<file path="src/rtl/ace_snapshot_loader.sv">
`default_nettype none
// ============================================================================
// ace_snapshot_loader
// Turns a .ace snapshot byte stream into write strobes for the Ace core
// loader port. RLE decompression (ESC/count/byte) is built when ACE_RLE_EN
// is defined.
// Revision: 1.0
// ============================================================================
module ace_snapshot_loader #(
    parameter logic [15:0] BASE_ADDR = 16'h2000,
    parameter logic [7:0]  ESC_BYTE  = 8'hED
) (
    input  logic        clk,
    input  logic        reset_n,
    input  logic        download,
    input  logic        in_valid,
    output logic        in_ready,
    input  logic [7:0]  in_data,
    output logic        loader_en,
    output logic [15:0] loader_addr,
    output logic [7:0]  loader_data,
    output logic        loader_wr,
    output logic        done,
    output logic        overflow
);

    localparam logic [2:0] S_IDLE = 3'd0;
    localparam logic [2:0] S_LIT  = 3'd1;
`ifdef ACE_RLE_EN
    localparam logic [2:0] S_ESC  = 3'd2;
    localparam logic [2:0] S_CNT  = 3'd3;
    localparam logic [2:0] S_RUN  = 3'd4;
    localparam logic [2:0] S_DONE = 3'd5;
`endif

    logic [2:0]  r_state;
    logic [2:0]  w_state_nxt;
    logic        r_dl_q;
    logic        r_en;
    logic        r_wr;
    logic        r_done;
    logic        r_ovf;
    logic        r_full;
    logic [15:0] r_ptr;
    logic [15:0] r_addr;
    logic [7:0]  r_data;

    logic        w_accept;
    logic        w_start;
    logic        w_stop;
    logic        w_emit;
    logic        w_set_done;
    logic [7:0]  w_emit_data;

`ifdef ACE_RLE_EN
    logic [7:0]  r_cnt;
    logic [7:0]  w_cnt_nxt;
    logic [7:0]  r_run_byte;
    logic [7:0]  w_run_nxt;

    assign in_ready = (r_state != S_RUN);
`else
    assign in_ready = 1'b1;
`endif

    assign w_accept    = in_valid & in_ready;
    assign loader_en   = r_en;
    assign loader_addr = r_addr;
    assign loader_data = r_data;
    assign loader_wr   = r_wr;
    assign done        = r_done;
    assign overflow    = r_ovf;

    // A run ignores the download level until its last strobe; every other
    // active state drops back to IDLE as soon as download is seen low.
    always_comb begin
        w_state_nxt = r_state;
        w_start     = 1'b0;
        w_stop      = 1'b0;
        w_emit      = 1'b0;
        w_emit_data = in_data;
        w_set_done  = 1'b0;
`ifdef ACE_RLE_EN
        w_cnt_nxt   = r_cnt;
        w_run_nxt   = r_run_byte;
`endif
        case (r_state)
            S_IDLE: begin
                if (download && !r_dl_q) begin
                    w_start     = 1'b1;
                    w_state_nxt = S_LIT;
                end
            end
            S_LIT: begin
                if (!download) begin
                    w_stop      = 1'b1;
                    w_state_nxt = S_IDLE;
                end else if (w_accept) begin
`ifdef ACE_RLE_EN
                    if (in_data == ESC_BYTE) begin
                        w_state_nxt = S_ESC;
                    end else begin
                        w_emit = 1'b1;
                    end
`else
                    w_emit = 1'b1;
`endif
                end
            end
`ifdef ACE_RLE_EN
            S_ESC: begin
                if (!download) begin
                    w_stop      = 1'b1;
                    w_state_nxt = S_IDLE;
                end else if (w_accept) begin
                    if (in_data == 8'd0) begin
                        w_set_done  = 1'b1;
                        w_state_nxt = S_DONE;
                    end else begin
                        w_cnt_nxt   = in_data;
                        w_state_nxt = S_CNT;
                    end
                end
            end
            S_CNT: begin
                if (!download) begin
                    w_stop      = 1'b1;
                    w_state_nxt = S_IDLE;
                end else if (w_accept) begin
                    // First strobe of the run goes out with the value byte itself.
                    w_run_nxt   = in_data;
                    w_emit      = 1'b1;
                    w_cnt_nxt   = r_cnt - 8'd1;
                    w_state_nxt = (r_cnt == 8'd1) ? S_LIT : S_RUN;
                end
            end
            S_RUN: begin
                w_emit      = 1'b1;
                w_emit_data = r_run_byte;
                w_cnt_nxt   = r_cnt - 8'd1;
                if (r_cnt == 8'd1) begin
                    w_state_nxt = S_LIT;
                end
            end
            S_DONE: begin
                if (!download) begin
                    w_stop      = 1'b1;
                    w_state_nxt = S_IDLE;
                end
            end
`endif
            default: w_state_nxt = S_IDLE;
        endcase
    end

    always_ff @(posedge clk) begin
        if (!reset_n) begin
            r_state <= S_IDLE;
            r_dl_q  <= 1'b0;
            r_en    <= 1'b0;
            r_wr    <= 1'b0;
            r_done  <= 1'b0;
            r_ovf   <= 1'b0;
            r_full  <= 1'b0;
            r_ptr   <= BASE_ADDR;
            r_addr  <= 16'h0000;
            r_data  <= 8'h00;
`ifdef ACE_RLE_EN
            r_cnt      <= 8'h00;
            r_run_byte <= 8'h00;
`endif
        end else begin
            r_state <= w_state_nxt;
            r_dl_q  <= download;
            r_wr    <= w_emit & ~r_full;
`ifdef ACE_RLE_EN
            r_cnt      <= w_cnt_nxt;
            r_run_byte <= w_run_nxt;
`endif
            if (w_start) begin
                r_en   <= 1'b1;
                r_ptr  <= BASE_ADDR;
                r_full <= 1'b0;
                r_done <= 1'b0;
                r_ovf  <= 1'b0;
            end else if (w_stop) begin
                r_en <= 1'b0;
            end
            if (w_set_done) begin
                r_done <= 1'b1;
            end
            // r_full marks that 0xFFFF itself has been written; the pointer
            // saturates there and later writes are dropped.
            if (w_emit) begin
                if (r_full) begin
                    r_ovf <= 1'b1;
                end else begin
                    r_addr <= r_ptr;
                    r_data <= w_emit_data;
                    if (r_ptr == 16'hFFFF) begin
                        r_full <= 1'b1;
                    end else begin
                        r_ptr <= r_ptr + 16'd1;
                    end
                end
            end
        end
    end

endmodule
`default_nettype wire

</file>
<file path="config.mk">
export PLATFORM = ihp-sg13g2
export DESIGN_NAME = ace_snapshot_loader
export DESIGN_NICKNAME = d
export VERILOG_FILES = /design/src/rtl/ace_snapshot_loader.sv
export SDC_FILE = /design/constraint.sdc
export NUM_CORES = 1
export LEC_CHECK = 0
export BUFFER_PORTS_ARGS = -buffer_cell sg13g2_buf_2
export CAP_MARGIN = 20
export CORE_ASPECT_RATIO = 0.7
export CORE_MARGIN = 22
export CORE_UTILIZATION = 55
export CTS_CLUSTER_DIAMETER = 150
export CTS_CLUSTER_SIZE = 4
export DETAILED_ROUTE_END_ITERATION = 12
export GPL_ROUTABILITY_DRIVEN = 0
export PLACE_DENSITY_LB_ADDON = 0.3
export SYNTH_ARGS = -nofsm -noshare
export SYNTH_HDL_FRONTEND = slang
export SYNTH_SLANG_ARGS = --single-unit
</file>
<file path="constraint.sdc">
create_clock -name clk -period 2.3 [get_ports clk]
set_input_delay 0.115 -clock clk [delete_from_list [all_inputs] [get_ports clk]]
set_output_delay 0.115 -clock clk [all_outputs]
set_load 0.005 [all_outputs]
</file>
Yosys cells after proc, flatten, opt, wreduce, memory -nomap -nowiden

Cells that the tools add are included.

Register bits: 48
Word-level logic and storage cells: 45

$add $sub $neg: 1
Eq/ne operators: 4
Mux-type cells: 23
Bitwise logic cells: 2
Reductions and logical operators: 6

Operators with widths:

| cell                    | count |
|---|---|
| $mux W16                | 4 |
| $add A16 B1 Y16 const B | 1 |
| $eq A16 B16 Y1 const B  | 1 |
| $mux W1                 | 16 |
| $mux W3                 | 2 |
| $pmux W3 S2             | 1 |
| $ne A2 B2 Y1 const B    | 2 |
| $reduce_and A2 Y1       | 2 |
| $eq A3 B1 Y1 const B    | 1 |
| $logic_not A3 Y1        | 1 |
| $reduce_bool A2 Y1      | 1 |
| $and A1 B1 Y1           | 1 |
| $logic_and A1 B1 Y1     | 1 |
| $logic_not A1 Y1        | 1 |
| $not A1 Y1              | 1 |

Longest topological paths before layout

Gate-level depths: netlist of run 1.

Depth in word-level cells: 8
Mapped depth: 8

Worst setup path after synthesis of run 1

No wires, ideal clock.

Path type: reg-to-reg
From: reg r_ptr[1]
To: reg r_ptr[14]
Library setup time: 0.126 ns
Arrival time: 0.979 ns
Slack: 1.195 ns
Cell stages (with the launch flop): 6
Path buffers: 0
Period minus slack after synthesis: 1.105 ns
Cell sequence: dfrbpq_1 -> nand4_1 -> nor4_2 -> and2_1 -> nand3b_1 -> a21oi_2

Longest elaborated chain between the ends: 4
Elaborated cells between the ends (all ways): 5
Classes of those cells: add/sub: 1; eq/ne: 1; mux: 3

RTL lines:

| what                                                     | line     | text |
|---|---|---|
| start: declaration                                       | 44       | `logic [15:0] r_ptr;` |
| start signal: assignment                                 | 203      | `r_ptr <= r_ptr + 16'd1;` |
| $add A16 B1 Y16 / $eq A16 B16 Y1 (equally long branches) | 203, 200 |  |
| $mux W16 *                                               | 200      | `if (r_ptr == 16'hFFFF) begin` |
| $mux W16 *                                               | 195      | `if (r_full) begin` |
| $mux W16 *                                               | 194      | `if (w_emit) begin` |

Mark *: on every way between the ends. The rest lies on a longest branch, timed or not.
A chain may end at the register's enable or synchronous reset.

Worst setup path after layout of run 1

From: reg r_state[0]
To: reg r_addr[3], in the netlist loader_addr[3]

Longest elaborated chain between the ends: 3

RTL lines:

| what                        | line | text |
|---|---|---|
| start: declaration          | 36   | `logic [2:0] r_state;` |
| start signal: assignment    | 173  | `r_state <= w_state_nxt;` |
| $eq A3 B1 Y1                | 87   | `case (r_state)` |
| $mux W1                     | 87   |  |
| $reduce_and A2 Y1 (no line) | --   |  |
| end signal: assignment      | 198  | `r_addr <= r_ptr;` |
| end: declaration            | 45   | `logic [15:0] r_addr;` |

Every way passes these cells.

==> results.py, run 1 <==
metrics = {
    "run_status": {
        "run_status": "completed",
    },
    "synthesis": {
        "proportion_of_netlist_area_held_by_the_largest_area_contributor": 0.553,
        "syn-mean-instance-area_sq_um": 16.5,
        "synth_warnings": 1,
        "ranking_of_synthesized_cells_by_area": "sg13g2_dfrbpq_1 (55%), sg13g2_o21ai_1 (8.0%), sg13g2_a21oi_1 (6.7%), sg13g2_nand2_1 (5.5%), sg13g2_nand3_1 (4.0%)",
        "synthFlopType": "sg13g2_dfrbpq_1",
        "yosysSeqAreaShare": 0.553,
        "post_synthesis_cell_count": 247,
        "synth_seq_cells": 46,
        "synth_largest_area_cell": "sg13g2_dfrbpq_1",
        "synthDistinctLibCells": 30,
        "mappedNetlistArea_sq_um": 4070,
    },
    "grt": {
        "grt_overall_usage": 0.0634,
        "grt_max_degree": 9,
        "gr-total-overflow": 0,
        "grt_antenna_before_repair": 0,
        "first_global_vias": 2042,
        "first_pass_grt_wire_length_mm": 12.3,
    },
    "routing": {
        "final_antenna_net_count": 0,
        "via_per_inst": 5.64,
        "drt_wl_total_mm": 7.67,
        "detail_route.drc_violations": 0,
        "drt_iter0_markers": 107,
        "route.detailed.wl_per_inst_um": 22.2,
        "detailroute.via_count": 1947,
        "dr.pass1.iters": 4,
    },
    "clocking": {
        "cts-buffers-inserted": 9,
        "cts_resized": 0,
        "clkLatencyLatePin_ps": 230,
        "cts_setup_buffers": 0,
        "htree_levels": 3,
        "cts.reportedPaths.clkPinSlew_ps": 40,
        "root_buffer_selected_by_cts": "sg13g2_buf_4",
        "clock-sinks": 46,
        "worst_case_clock_buffer_depth": 2,
        "cts_tree": "done",
        "hold_buffers": 0,
    },
    "final_layout": {
        "fin_cells": 345,
        "mostFrequentLayoutCell": "sg13g2_tiehi",
        "fin_nets": 357,
        "mostFrequentLayoutCells": "sg13g2_tiehi (47), sg13g2_dfrbpq_1 (46), sg13g2_buf_2 (38)",
        "multi_input_gate_area_in_the_final_layout_sq_um": 1600,
        "area.sequential_sq_um": 2250,
        "antenna_cells_inserted": 0,
        "layout_cell_share_with_drive_strength_beyond_1": 0.157,
        "n_fill_cell": 354,
        "flow.area_growth_from_synthesis_pct": 20.0,
    },
    "place": {
        "dp_hpwl_mm": 5.98,
        "place.detailed.instances": 334,
        "io_buffers": 38,
        "dpl_worst_slack_ps": 766,
    },
    "power_and_ir_drop": {
        "power_share_of_the_combinational_group": 0.038,
        "worst_case_vdd_ir_drop_v": 0.00439,
        "power_density_nw_per_um2": 299,
        "switching_share": 0.147,
        "switching_power_mw": 0.216,
        "finalPower_mw": 1.46,
        "internal-power_mw": 1.25,
        "power_frac_clock": 0.218,
        "cellLeakagePower_nw": 151,
        "pwr-share-seq": 0.743,
    },
    "min_path": {
        "min_from": "in_data[4]",
        "number_of_instances_on_the_worst_hold_path": 3,
        "min-delay-path-class": "in -> reg",
    },
    "floorplan": {
        "design.portCount": 41,
        "count_of_inserted_tapcells": 0,
        "start_util": 0.583,
        "rows": 18,
        "placeableCoreArea_sq_um": 6990,
        "floorplan.die_area_sq_um": 17000,
        "dieHeight_um": 116,
        "dieWidth_um": 147,
    },
    "sta": {
        "worst_slew_pin_slew_ps": 298,
        "timing.final.setup_violations": 0,
        "rsz0062_at_grt": "false",
        "fin_crit_sh": 0.682,
        "tns_ps": 0,
        "finalClockSkew_ps": 7.22,
        "period_minus_slack_ps": 1570,
        "final_critical_path_setup_slack_ps": 732,
        "final_count_of_pins_violating_max_slew": 0,
        "fin_hold_ws_ps": 53.5,
        "drv_fanout": 0,
        "slew_headroom": 0.881,
        "max_clock_freq_ghz": 0.638,
        "finalHoldViolCount": 0,
    },
    "setup_path": {
        "timing.critical_path.arrival_ps": 1670,
        "r2r_slack_ps": 730,
        "regToRegStartpoint": "r_state[0]",
        "crit_path_max_fanout": 8,
        "reg2reg_depth": 8,
        "worstSetupStartpoint": "r_state[0]",
        "critical_path_required_ps": 2400,
        "critical_path.startpoint_type": "register",
        "critical_path_class": "reg -> reg",
        "endpoint_class_of_the_critical_path": "register",
    },
    "run": {
        "max_cap_violations": 0,
    },
}
==> area by class of cell <==
type                    count  share of cell area
repair buffers             58               0.100
multi-input cells         172               0.327
inverters                  10              0.0111
tie cells                  48              0.0713
flip-flops and latches     46               0.461
clock inverters             2             0.00223
clock buffers               9              0.0267
==> stage by stage <==
stage	util	area (sq um)
2_1_floorplan	-	4410
3_3_place_gp	0.679	4740
3_5_place_dp	0.679	4740
4_1_cts	0.699	4890
5_1_grt	0.699	4890
6_report	0.699	4890
==> state kept, by name, summed over array words and instances (netlist names) <==
signal	cells
loader_en	1
loader_addr	16
r_dl_q	1
loader_data	8
overflow	1
r_full	1
r_state	1
loader_wr	1
r_ptr	16
==> synthesized netlist by cell type, types with 4 or more instances <==
| master | count |
|---|---|
| sg13g2_nor2_1 | 11 |
| sg13g2_nand2b_1 | 7 |
| sg13g2_a21oi_1 | 30 |
| sg13g2_nand2_1 | 31 |
| sg13g2_inv_1 | 10 |
| sg13g2_o21ai_1 | 36 |
| sg13g2_a22oi_1 | 4 |
| sg13g2_nand3_1 | 18 |
| sg13g2_nand4_1 | 8 |
| sg13g2_and2_1 | 5 |
| sg13g2_dfrbpq_1 | 46 |
| sg13g2_nand3b_1 | 8 |
| sg13g2_buf_1 | 12 |
==> worst paths after layout <==
check                                       to
worst min-delay path            loader_data[4]
worst max-delay path            loader_addr[3]
worst max register to register  loader_addr[3]
worst min register to register      r_state[0]
==> cells by family (layout without fill, tap and decap cells) <==
family	count (synthesis)	in the layout	synth area share
flip-flops	46	46	0.553
buffers and inverters	27	79	0.0508
AO/OA/AOI/OAI	73	73	0.168
multiplexers	1	1	0.00445
AND/OR/NAND/NOR	98	98	0.220
other	2	48	0.00356
==> power groups by stage <==
stage                     Clock, mW  Sequential (mW)  Combinational, mW
after CTS                     0.326             1.09             0.0544
after global placement            0             1.10             0.0532
final                         0.320             1.09             0.0560
after floorplan                   0             1.10             0.0349
after global routing          0.350             1.09             0.0630
after detailed placement          0             1.10             0.0542
==> critical path: stages, from the launching register on <==
cell             delay, ps
sg13g2_dfrbpq_1        230
sg13g2_nand3b_1        150
sg13g2_buf_1           180
sg13g2_nor2_2          140
sg13g2_buf_1           180
sg13g2_buf_1           170
sg13g2_buf_1           200
sg13g2_nand2_1         120
sg13g2_a21oi_1          80
==> routing by layer <==
layer	vias to the layer above	wire [um]	share of wire	GRT usage
Metal5	-	0	0	0
Metal4	0	86	0.011	0
Metal3	27	3800	0.49	0.113
Metal2	877	3790	0.49	0.144
Metal1	1043	-	-	-
Note: power is estimated with default switching activity, not from simulation.
==> run 2: changes to the inputs <==
CORE_UTILIZATION = 50   (was 55)
clock period = 1.44 ns   (was 2.3 ns; I/O delays follow)
==> results.py, run 2 (synthesis gave the netlist of run 1 again) <==
metrics = {
    "final_layout": {
        "fin_nets": 370,
        "n_fill_cell": 404,
        "flow.area_growth_from_synthesis_pct": 23.4,
        "layout_cell_share_with_drive_strength_beyond_1": 0.156,
        "antenna_cells_inserted": 0,
        "mostFrequentLayoutCell": "sg13g2_tiehi",
        "fin_cells": 358,
        "mostFrequentLayoutCells": "sg13g2_tiehi (47), sg13g2_dfrbpq_1 (46), sg13g2_buf_2 (39)",
    },
    "setup_path": {
        "critical_path_class": "reg -> reg",
        "critical_path_required_ps": 1550,
        "critical_path.startpoint_type": "register",
        "r2r_slack_ps": 120,
        "timing.critical_path.arrival_ps": 1430,
        "crit_path_max_fanout": 8,
        "endpoint_class_of_the_critical_path": "register",
    },
    "power_and_ir_drop": {
        "pwr-share-seq": 0.740,
        "cellLeakagePower_nw": 189,
        "power_density_nw_per_um2": 467,
        "power_frac_clock": 0.218,
        "finalPower_mw": 2.35,
        "power_share_of_the_combinational_group": 0.041,
        "switching_power_mw": 0.346,
        "internal-power_mw": 2.00,
        "switching_share": 0.148,
        "worst_case_vdd_ir_drop_v": 0.00418,
    },
    "grt": {
        "first_global_vias": 2054,
        "gr-total-overflow": 0,
        "grt_antenna_before_repair": 0,
        "first_pass_grt_wire_length_mm": 12.3,
        "grt_overall_usage": 0.0605,
        "grt_max_degree": 9,
    },
    "min_path": {
        "min-delay-path-class": "in -> reg",
    },
    "routing": {
        "routedLengthmetal2_mm": 3.88,
        "drt_iter0_markers": 84,
        "dr.pass1.iters": 4,
        "final_antenna_net_count": 0,
        "via_per_inst": 5.63,
        "detailroute.via_count": 2014,
        "drt_wl_total_mm": 7.95,
        "metal3_wirelength_mm": 3.89,
        "route.detailed.wl_per_inst_um": 22.2,
        "top_layer": "Metal4",
        "detail_route.drc_violations": 0,
        "wl_metal4_um": 187,
    },
    "floorplan": {
        "placeableCoreArea_sq_um": 7720,
        "floorplan.die_area_sq_um": 18200,
        "design.portCount": 41,
        "count_of_inserted_tapcells": 0,
        "start_util": 0.527,
        "dieHeight_um": 120,
        "dieWidth_um": 152,
        "rows": 19,
    },
    "sta": {
        "max_clock_freq_ghz": 0.760,
        "slew_headroom": 0.913,
        "fin_hold_ws_ps": 17.1,
        "timing.final.setup_violations": 0,
        "drv_fanout": 0,
        "finalClockSkew_ps": 6.16,
        "finalHoldViolCount": 0,
        "final_critical_path_setup_slack_ps": 124,
        "rsz0062_at_grt": "false",
        "worst_slew_pin_slew_ps": 219,
        "final_count_of_pins_violating_max_slew": 0,
        "tns_ps": 0,
        "period_minus_slack_ps": 1320,
        "fin_crit_sh": 0.914,
    },
    "place": {
        "dp_hpwl_mm": 6.06,
        "place.detailed.instances": 342,
        "dpl_worst_slack_ps": 123,
        "io_buffers": 38,
    },
    "clocking": {
        "cts_tree": "done",
        "cts_resized": 0,
        "clock-sinks": 46,
        "cts.reportedPaths.clkPinSlew_ps": 40,
        "cts-buffers-inserted": 9,
        "root_buffer_selected_by_cts": "sg13g2_buf_4",
        "worst_case_clock_buffer_depth": 2,
        "htree_levels": 3,
        "clkLatencyLatePin_ps": 230,
    },
    "run": {
        "max_cap_violations": 0,
    },
    "run_status": {
        "run_status": "completed",
    },
}
-- run 2: cell types whose count changed in the layout (fill, tap and decap cells not counted) --
cell,before,now
sg13g2_buf_2,38,39
sg13g2_buf_4,9,10
sg13g2_dlygate4sd3_1,0,4
sg13g2_buf_1,20,27
-- run 2: area by class of cell --
cell class	instances	area (sq um)	area share
clock buffers	9	131	0.0260
clock inverters	2	10.9	0.00217
inverters	10	54.4	0.0108
multi-input cells	172	1600	0.318
flip-flops and latches	46	2250	0.448
tie cells	48	348	0.0693
repair buffers	71	630	0.125
-- run 2: through the flow --
stage	utilization	instance area (sq um)
floorplan	-	4410
global placement	0.623	4810
detailed placement	0.623	4810
CTS	0.641	4950
global route	0.651	5030
finish	0.651	5030
-- run 2: power groups by stage --
stage	Clock [mW]	Sequential (mW)	Combinational, mW
floorplan	0	1.76	0.0557
finish	0.512	1.74	0.0973
global route	0.573	1.73	0.108
CTS	0.527	1.74	0.0885
detailed placement	0	1.76	0.0879
global placement	0	1.76	0.0868
-- run 2: critical path, cell delays in order, from the launching register on --
cell	delay (ps)
sg13g2_dfrbpq_1	220
sg13g2_nand3b_1	160
sg13g2_nand2b_1	150
sg13g2_inv_1	130
sg13g2_and2_2	150
sg13g2_nand3b_1	190
sg13g2_buf_4	160
sg13g2_nand3_1	40
-- run 2: path summary, 6_finish.rpt --
path,startpoint,endpoint,cells past startpoint
max,r_state[0],r_ptr[1],7
min,in_data[5],loader_data[5],3
min reg2reg,r_dl_q,r_state[0],1
max reg2reg,r_state[0],r_ptr[1],7
-- run 2: routing by layer --
| metal | global-route usage | vias up |
|---|---|---|
| Metal5 | 0 | - |
| Metal2 | 0.136 | 900 |
| Metal3 | 0.107 | 44 |
| Metal4 | 0.00208 | 0 |
| Metal1 | - | 1070 |
-- run 2: repair_timing --
item	in CTS	in global routing
hold buffers	0	4
setup buffers	0	1
setup endpoints to repair	0	4
endpoints found under the hold margin	0	4
==> run 3: changes to the inputs <==
CORE_UTILIZATION = 40   (was 50)
==> results.py, run 3 (synthesis gave the netlist of run 1 again) <==
metrics = {
    "power_and_ir_drop": {
        "internal-power_mw": 2.00,
        "cellLeakagePower_nw": 334,
        "power_frac_clock": 0.219,
        "switching_share": 0.148,
        "worst_case_vdd_ir_drop_v": 0.00455,
        "power_density_nw_per_um2": 469,
        "switching_power_mw": 0.346,
        "pwr-share-seq": 0.740,
        "power_share_of_the_combinational_group": 0.041,
    },
    "setup_path": {
        "critical_path.startpoint_type": "register",
        "path_cells": "nand4_1 -> nor2_2 -> and2_2 -> nand3b_1 -> buf_1 -> nand3_1",
        "crit_path_max_fanout": 5,
        "timing.critical_path.arrival_ps": 1360,
        "endpoint_class_of_the_critical_path": "register",
        "critPathSlowestCell": "sg13g2_nand4_1",
        "regToRegStartpoint": "r_ptr[3]",
        "timing.rr.end": "r_ptr[1]",
        "critical_path_class": "reg -> reg",
        "slowest_delay_ps": 300,
        "critical_path_required_ps": 1550,
        "r2r_slack_ps": 190,
        "reg2reg_depth": 6,
    },
    "routing": {
        "final_antenna_net_count": 0,
        "drt_iter0_markers": 96,
        "via_per_inst": 5.43,
        "drt_wl_total_mm": 7.63,
        "metal3_wirelength_mm": 3.94,
        "route.detailed.wl_per_inst_um": 21.5,
        "wl_metal4_um": 112,
        "detail_route.drc_violations": 0,
        "dr.pass1.iters": 4,
        "routedLengthmetal2_mm": 3.57,
        "detailroute.via_count": 1921,
    },
    "sta": {
        "period_minus_slack_ps": 1250,
        "tns_ps": 0,
        "drv_fanout": 0,
        "timing.final.setup_violations": 0,
        "finalHoldViolCount": 0,
        "finalClockSkew_ps": 10.1,
        "final_count_of_pins_violating_max_slew": 0,
        "fin_crit_sh": 0.867,
        "rsz0062_at_grt": "false",
        "max_clock_freq_ghz": 0.801,
        "final_critical_path_setup_slack_ps": 191,
        "slew_headroom": 0.882,
        "worst_slew_pin_slew_ps": 297,
    },
    "floorplan": {
        "placeableCoreArea_sq_um": 10000,
        "dieHeight_um": 128,
        "rows": 22,
        "count_of_inserted_tapcells": 0,
        "start_util": 0.407,
        "dieWidth_um": 165,
        "floorplan.die_area_sq_um": 21100,
        "design.portCount": 41,
    },
    "clocking": {
        "cts.reportedPaths.clkPinSlew_ps": 50,
        "cts_setup_buffers": 0,
        "clkLatencyLatePin_ps": 240,
        "cts_resized": 0,
        "hold_buffers": 2,
        "worst_case_clock_buffer_depth": 2,
        "htree_levels": 3,
        "clock-sinks": 46,
        "cts_tree": "done",
        "cts-buffers-inserted": 9,
        "root_buffer_selected_by_cts": "sg13g2_buf_4",
    },
    "final_layout": {
        "flow.area_growth_from_synthesis_pct": 22.7,
        "fin_area_sq_um": 5000,
        "antenna_cells_inserted": 0,
        "mostFrequentLayoutCell": "sg13g2_tiehi",
        "finish.utilization": 0.499,
        "fin_nets": 366,
        "fin_cells": 354,
        "layout_cell_share_with_drive_strength_beyond_1": 0.153,
        "mostFrequentLayoutCells": "sg13g2_tiehi (47), sg13g2_dfrbpq_1 (46), sg13g2_buf_2 (38)",
    },
    "min_path": {
        "number_of_instances_on_the_worst_hold_path": 3,
        "min-delay-path-class": "in -> reg",
        "hold_end": "loader_data[4]",
        "min_from": "in_data[4]",
    },
    "grt": {
        "grt_max_degree": 9,
        "first_pass_grt_wire_length_mm": 12.1,
        "first_global_vias": 2000,
        "gr-total-overflow": 0,
        "grt_antenna_before_repair": 0,
        "grt_overall_usage": 0.0515,
    },
    "place": {
        "dpl_worst_slack_ps": 191,
        "dp_hpwl_mm": 5.92,
        "placement.cell_area_sq_um": 4770,
        "io_buffers": 38,
        "place.detailed.instances": 338,
    },
    "run_status": {
        "run_status": "completed",
    },
    "run": {
        "max_cap_violations": 0,
    },
}
[run 3: cell types whose count changed in the layout (fill, tap and decap cells not counted)]
cell,previous run,this run
sg13g2_buf_1,27,24
sg13g2_buf_2,39,38
sg13g2_buf_4,10,9
sg13g2_dlygate4sd3_1,4,5
[run 3: metrics by stage]
step / hold WS [ps] / total power, mW
after floorplan: 165 / 1.81
after global placement: 244 / 1.85
after detailed placement: 248 / 1.85
after CTS: 0.202 / 2.36
after global routing: 2.73 / 2.42
final: 13.6 / 2.35
[run 3: layout make-up]
cell class / instances / area (sq um)
Clock buffer: 9 / 131
Clock inverter: 2 / 10.9
Fill cell: 591 / 5020
Inverter: 10 / 54.4
Multi-Input combinational cell: 172 / 1600
Sequential cell: 46 / 2250
Tie cell: 48 / 348
Timing Repair Buffer: 67 / 601
[run 3: worst max-delay path, delay by kind of cell, from the launching register on]
| kind | cells | cell delay, ps |
|---|---|---|
| buffers and inverters | 1 | 150 |
| and+or+nand+nor | 5 | 740 |
| DFF | 1 | 240 |
[run 3: power by group through the flow]
stage | combinational (mW) | sequential, mW | clock (mW)
floorplan | 0.0557 | 1.76 | 0
global placement | 0.0867 | 1.76 | 0
detailed placement | 0.0872 | 1.76 | 0
CTS | 0.0907 | 1.73 | 0.538
global route | 0.109 | 1.73 | 0.579
finish | 0.0964 | 1.74 | 0.513
[run 3: per-layer routing]
metal,up-vias,global-route usage,share of wire
Metal3,14,0.0970,0.52
Metal1,1062,-,-
Metal4,0,0.000447,0.015
Metal2,845,0.110,0.47
Metal5,-,0,0
[run 3: worst max-delay path by stage]
stage / end / from / slack [ps]
5_1_grt: loader_addr[4] / r_state[0] / 40
3_3_place_gp: loader_addr[3] / r_state[0] / 190
6_report: r_ptr[1] / r_ptr[3] / 190
4_1_cts: loader_addr[7] / r_state[0] / 170
3_5_place_dp: loader_addr[4] / r_state[0] / 190
2_1_floorplan: r_ptr[14] / r_ptr[1] / 330
